<file path="src/rtl/ahbl_mst_arb.sv">
// AHB-Lite master arbiter: shares one slave port between N_MST masters with
// round-robin grant that only moves while the current address owner is idle.
module ahbl_mst_arb #(
    parameter int unsigned N_MST = 2,
    parameter int unsigned AW    = 32,
    parameter int unsigned DW    = 32
) (
    input  logic                 hclk,
    input  logic                 hreset,
    input  logic [N_MST-1:0]     m_hsel,
    input  logic [N_MST*AW-1:0]  m_haddr,
    input  logic [N_MST*2-1:0]   m_htrans,
    input  logic [N_MST*3-1:0]   m_hsize,
    input  logic [N_MST*3-1:0]   m_hburst,
    input  logic [N_MST*4-1:0]   m_hprot,
    input  logic [N_MST-1:0]     m_hwrite,
    input  logic [N_MST*DW-1:0]  m_hwdata,
    output logic [DW-1:0]        m_hrdata,
    output logic [N_MST-1:0]     m_hready,
    output logic [N_MST-1:0]     m_hresp,
    output logic                 s_hsel,
    output logic [AW-1:0]        s_haddr,
    output logic [1:0]           s_htrans,
    output logic [2:0]           s_hsize,
    output logic [2:0]           s_hburst,
    output logic [3:0]           s_hprot,
    output logic                 s_hwrite,
    output logic [DW-1:0]        s_hwdata,
    input  logic [DW-1:0]        s_hrdata,
    input  logic                 s_hready,
    input  logic                 s_hresp,
    output logic [N_MST-1:0]     grant
);

    localparam int unsigned    IW          = (N_MST > 1) ? $clog2(N_MST) : 1;
    localparam logic [IW-1:0]  LAST        = IW'(N_MST - 1);
    localparam logic [1:0]     HTRANS_IDLE = 2'b00;

    logic [IW-1:0]    aown;
    logic [IW-1:0]    aown_nxt;
    logic [IW-1:0]    down;
    logic             dval;
    logic [N_MST-1:0] req;
    logic [1:0]       own_htrans;
    logic             owner_idle;
    logic             other_req;
    logic [IW-1:0]    scan_idx;
    logic [IW-1:0]    scan_win;

    always_comb begin
        req = '0;
        for (int unsigned m = 0; m < N_MST; m++) begin
            req[m] = m_hsel[m] & m_htrans[2*m+1];
        end
    end

    always_comb begin
        own_htrans = m_htrans[aown*2 +: 2];
        owner_idle = !m_hsel[aown] || (own_htrans == HTRANS_IDLE);
    end

    // Round-robin scan starting just after the current owner, wrapping modulo N_MST.
    always_comb begin
        other_req = 1'b0;
        scan_win  = aown;
        scan_idx  = aown;
        for (int unsigned i = 1; i < N_MST; i++) begin
            scan_idx = IW'((32'(aown) + i) % N_MST);
            if (!other_req && req[scan_idx]) begin
                other_req = 1'b1;
                scan_win  = scan_idx;
            end
        end
    end

    always_comb begin
        aown_nxt = aown;
        if (s_hready && owner_idle && other_req) begin
            aown_nxt = scan_win;
        end
    end

    always_ff @(posedge hclk) begin
        if (hreset) begin
            aown <= LAST;
            down <= '0;
            dval <= 1'b0;
        end else begin
            aown <= aown_nxt;
            if (s_hready) begin
                down <= aown;
                dval <= s_hsel & s_htrans[1];
            end
        end
    end

    always_comb begin
        s_hsel   = m_hsel[aown] & ~hreset;
        s_htrans = hreset ? HTRANS_IDLE : own_htrans;
        s_haddr  = m_haddr[aown*AW +: AW];
        s_hsize  = m_hsize[aown*3 +: 3];
        s_hburst = m_hburst[aown*3 +: 3];
        s_hprot  = m_hprot[aown*4 +: 4];
        s_hwrite = m_hwrite[aown];
        s_hwdata = m_hwdata[down*DW +: DW];
        m_hrdata = s_hrdata;
    end

    always_comb begin
        grant    = '0;
        m_hready = '1;
        m_hresp  = '0;
        if (hreset) begin
            grant[LAST] = 1'b1;
        end else begin
            grant[aown] = 1'b1;
            for (int unsigned m = 0; m < N_MST; m++) begin
                if ((IW'(m) == aown) || (dval && (IW'(m) == down))) begin
                    m_hready[m] = s_hready;
                end else if (req[m]) begin
                    m_hready[m] = 1'b0;
                end
                m_hresp[m] = dval && (IW'(m) == down) && s_hresp;
            end
        end
    end

endmodule

</file>
<file path="config.mk">
export PLATFORM = asap7
export DESIGN_NAME = ahbl_mst_arb
export DESIGN_NICKNAME = d
export VERILOG_FILES = /design/src/rtl/ahbl_mst_arb.sv
export SDC_FILE = /design/constraint.sdc
export NUM_CORES = 1
export LEC_CHECK = 0
export BUFFER_PORTS_ARGS = -buffer_cell BUFx2_ASAP7_75t_R
export CAP_MARGIN = 15
export CORE_MARGIN = 1
export CORE_UTILIZATION = 29
export CORNER = TC
export CTS_CLUSTER_DIAMETER = 15
export DETAILED_ROUTE_END_ITERATION = 12
export PLACE_DENSITY = 0.92
export SYNTH_ARGS = -nofsm -noshare
export SYNTH_HDL_FRONTEND = slang
export SYNTH_SLANG_ARGS = --single-unit
</file>
<file path="constraint.sdc">
# times in ps, capacitances in fF
create_clock -name hclk -period 240 [get_ports hclk]
set_clock_uncertainty 10 [all_clocks]
set_input_delay 12 -clock hclk [delete_from_list [all_inputs] [get_ports hclk]]
set_output_delay 12 -clock hclk [all_outputs]
set_load 2 [all_outputs]
</file>
# Word-level counts from Yosys, hierarchy flattened
# Index checks and enable logic that the tools add are counted.
# totals
ff_bits	3
inputBits	192
output_inout_bits	116
elab_cells	52
# op_classes
add_sub_neg	1
multipliers	1
magnitude_cmp	3
n_shift	6
n_mux	18
bitwise_logic	7
n_reduce_logical	13
# ops
operator	count
$shiftx A64 B7 Y32	2
$mux W1	14
$shiftx A6 B4 Y3	2
$shiftx A8 B4 Y4	1
$logic_and A1 B1 Y1	7
$mux W2	3
$and A1 B1 Y1	4
$lt A1 B2 Y1 const B	2
$shiftx A4 B3 Y2	1
$logic_or A1 B1 Y1	3
$mul A1 B2 Y3 const B	1
$not A1 Y1	3
$logic_not A2 Y1	1
$reduce_and A2 Y1	1
$add A1 B1 Y1 const B	1
$demux W1 S1	1
$ge A1 B1 Y1 const B	1
$logic_not A1 Y1	1

# Longest topological paths before layout
# logic_depth
depth_word	7
ltp_mapped	5
mapped_depth_nobuf	3

# Least setup slack after synthesis
# No wires, ideal clock.
# synth_timing
kind	register to output
start	register aown
end	output port s_hsel
t_arrival_ps	161.3
t_required_ps	218.0
slack_ps	56.7
stages_incl_launch_ff	6
path_buffers	2
cell_sequence	DFFHQNx1 -> BUFx6f -> BUFx3 -> AND2x2 -> AO21x1 -> AND2x2
# synth_between
elab_chain_len	3
# synth_lines
item	line_no	source
start: declaration	39	logic [IW-1:0] aown;
start signal: assignment	89	aown <= aown_nxt;
$mux W1 (not written as such) (2 in a row)	98	s_hsel = m_hsel[aown] & ~hreset;
$and A1 B1 Y1	98	
end: declaration	21	output logic s_hsel,
# Every way passes these cells. The select of a mux whose other input is x is not followed.

# Worst setup path after layout
# layout_timing
start	register aown
end	output port s_htrans[0]
# layout_between
elab_chain_len	2
# layout_lines
item	line_no	source
$shiftx A4 B3 Y2	58	own_htrans = m_htrans[aown*2 +: 2];
$mux W2	99	s_htrans = hreset ? HTRANS_IDLE : own_htrans;
end: declaration	23	output logic [1:0] s_htrans,
# Every way passes these cells.

==> results.md <==
* Final ANT Viol Nets at 0
* Status: finished with violations
* Top-count cell post-synth: AND2x2
* Die W at 10.6 microns
* Clock root cell: BUFx2
* Max frequency at 4100 MHz
* Synth async-reset ratio at 0%
* GRT Resource Usage Total at 9.68%
* Min-Delay Path Depth at 3
* Final Hold Fails at 0
* Yosys top cell area share at 32.7%
* RSZ-0062 raised after global routing: yes
* Leak Pwr at 40.8 nW
* Total vias in the final route at 3,149
* Worst reg-to-reg setup slack at 22 ps
* Vias in the first global route at 3,188
* CP Capture Type: output port
* Fill count at 384
* Critical Path Fanout Max at 7
* Clock Tree Buf Depth at 2
* Crit path largest cell delay at 63 ps
* Netlist Area Pre-Place at 21.7 sq um
* Syn nets at 435
* Layout Nets at 650
* Reg2reg path depth at 5
* Congestion Overflow GR at 0
* HPWL Detailed at 848 microns
* First-pass GRT wire length at 1.43 mm
* Yosys warns at 1
* Hold WS at 2.80 ps
* Die ar. at 113 sq um
* Multi-input logic area at 16.6 sq um
* Pwr Density at 5690 nW/um^2
* Fin crit share at 102%
* Top FF cell, synth: DFFHQNx1
* Final WS setup at -3.86 ps
* Initial Utilization at 30.2%
* Final setup fails at 4
* Placer Congestion at 0.604
* Layout area overhead at 86.1%
* Leading area contributor after synthesis: AND2x2
* Share of layout cells above drive strength 1 at 77.9%
* Drt drc at 0
* Skew-Pair Late Insertion Delay at 34 ps
* Largest net degree at the start of global routing at 29
* Post-synth cell types at 22
* Hold_sp: hreset
* Synth area leaders: AND2x2, AO21x1, BUFx2, BUFx3, DFFHQNx1
* CP Cell Sequence: BUFx6f > BUFx12f > AND2x2 > AO21x1 > AND2x2 > BUFx6f
* Diode count at 0
* Slew HR at 83.0%
* CTS H-tree depth at 1
* Pre-antenna DRT Iters at 4
* Syn Inst Count at 243
* DR WL/cell at 1.93 microns
* Row count at 31
* Min cycle time layout at 244 ps
* Failing checks: negative setup slack
* Worst hold path endpoint: dval
* Worst Hold Class: in -> reg
* Required @ worst endpoint at 218 ps
* WL final at 1.00 mm
* Max-cap violations at 0
* Top Ports at 308
* Kind of critical path: reg -> out
* Vias per inst at 6.07
* Worst r2r src: aown
* CP Data Arrival Time at 222 ps
* Syn Area/Cell at 0.0892 sq um
* Synth cell count leaders: AND2x2, AO21x1, BUFx2
* Die height at 10.6 microns
* Inserted Clock Buffers at 3
* TritonCTS clock tree: done
* Crit path max-delay cell type: DFFHQNx2
* Sequential-to-total area share from yosys stat at 4.03%
* Placed cell areas at 38.1 sq um
* DR iter-0 viols at 60
* Max-slew violations at 0
* Total clock sinks at 3
* Synth Register Bits at 3
* Clock transition at path regs at 10 ps
* Reg2reg end: aown
* Worst setup SP type: flop
* Slew @ Worst Pin at 54.2 ps
* Register area at 0.889 sq um
* Worst Setup SP: aown
* Area of the core at 71.9 sq um
* Post-route cell area at 40.3 sq um
* VDD IR max at 1.27 mV
* Port bufs at 243
[what timing repair did]
action,in CTS,in global routing
gates resized for setup,8,23
hold buffers,1,0
pin swaps,0,1
hold endpoints to repair,1,0
setup endpoints to repair,19,70
cloned,3,2
setup buffers,0,4
[report_power, final]
part | leakage, nW | switching [mW] | internal (mW) | total [mW]
registers | 0.720 | 0.00107 | 0.0160 | 0.0171
logic | 39.9 | 0.0757 | 0.112 | 0.188
clock network | 0.273 | 0.00798 | 0.0166 | 0.0246
[metrics by stage]
stage	setup slack, ps	std cells	power, mW	utilization [%]	TNS (ps)
6_report	-3.86	519	0.230	56.1	-13.2
5_1_grt	-7.61	519	0.239	56.1	-66.3
4_1_cts	-10.2	513	0.225	54.3	-296
3_5_place_dp	19.7	505	0.197	53.0	0
3_3_place_gp	25.3	505	0.195	53.0	0
2_1_floorplan	56.7	243	0.123	-	0
[flip-flops by register name (all words and copies together), names as in the netlist]
register and flops:
down 1, aown 1, dval 1
[how the worst max path moves through the flow]
stage / to / cells past startpoint / slack (ps)
6_report: s_htrans[0] / 6 / -4
5_1_grt: s_hsel / 6 / -8
4_1_cts: s_hprot[0] / 4 / -10
3_5_place_dp: aown / 4 / 20
3_3_place_gp: aown / 4 / 25
2_1_floorplan: s_hsel / 5 / 57
[metal layers]
metal  wire length (microns)  up-vias  track usage, %
M4                       171      177            5.41
M6                         8        0           0.986
M5                       140       16            7.58
M2                       284     1419            17.4
M3                       397      334            17.1
M1                         -     1203               -
M7                         0        -               0
[worst max-delay path: cells and delay by family (launching register included)]
| kind | cells | cell delay (ps) |
|---|---|---|
| and+or+nand+nor | 2 | 40 |
| DFF | 1 | 63 |
| buffers and inverters | 3 | 62 |
| AOI/OAI and AO/OA | 1 | 21 |
[layout by cell type, fill, tap and decap left out, types with 2 or more instances in the layout]
| cell | instances |
|---|---|
| AND2x2 | 80 |
| AO21x1 | 79 |
| BUFx12f | 3 |
| BUFx2 | 243 |
| BUFx3 | 7 |
| BUFx4f | 3 |
| BUFx6f | 8 |
| DFFHQNx1 | 2 |
| INVx1 | 7 |
| NAND2x1 | 4 |
| OA211x2 | 4 |
| OA21x2 | 2 |
| OR4x1 | 2 |
[kinds of logic after synthesis]
| kind of cell | synth area share (%) |
|---|---|
| buffers and inverters | 19.5 |
| AOI/OAI and AO/OA | 38.1 |
| DFF | 4.03 |
| and+or+nand+nor | 38.4 |
[final cells by class]
| class | count | area share, % |
|---|---|---|
| inverter | 8 | 0.940 |
| multi-input combinational | 182 | 41.2 |
| clock buffer | 4 | 0.723 |
| tap | 62 | 4.48 |
| sequential | 3 | 2.20 |
| timing repair buffer | 260 | 50.4 |
Power figures use the tool's default switching activity.
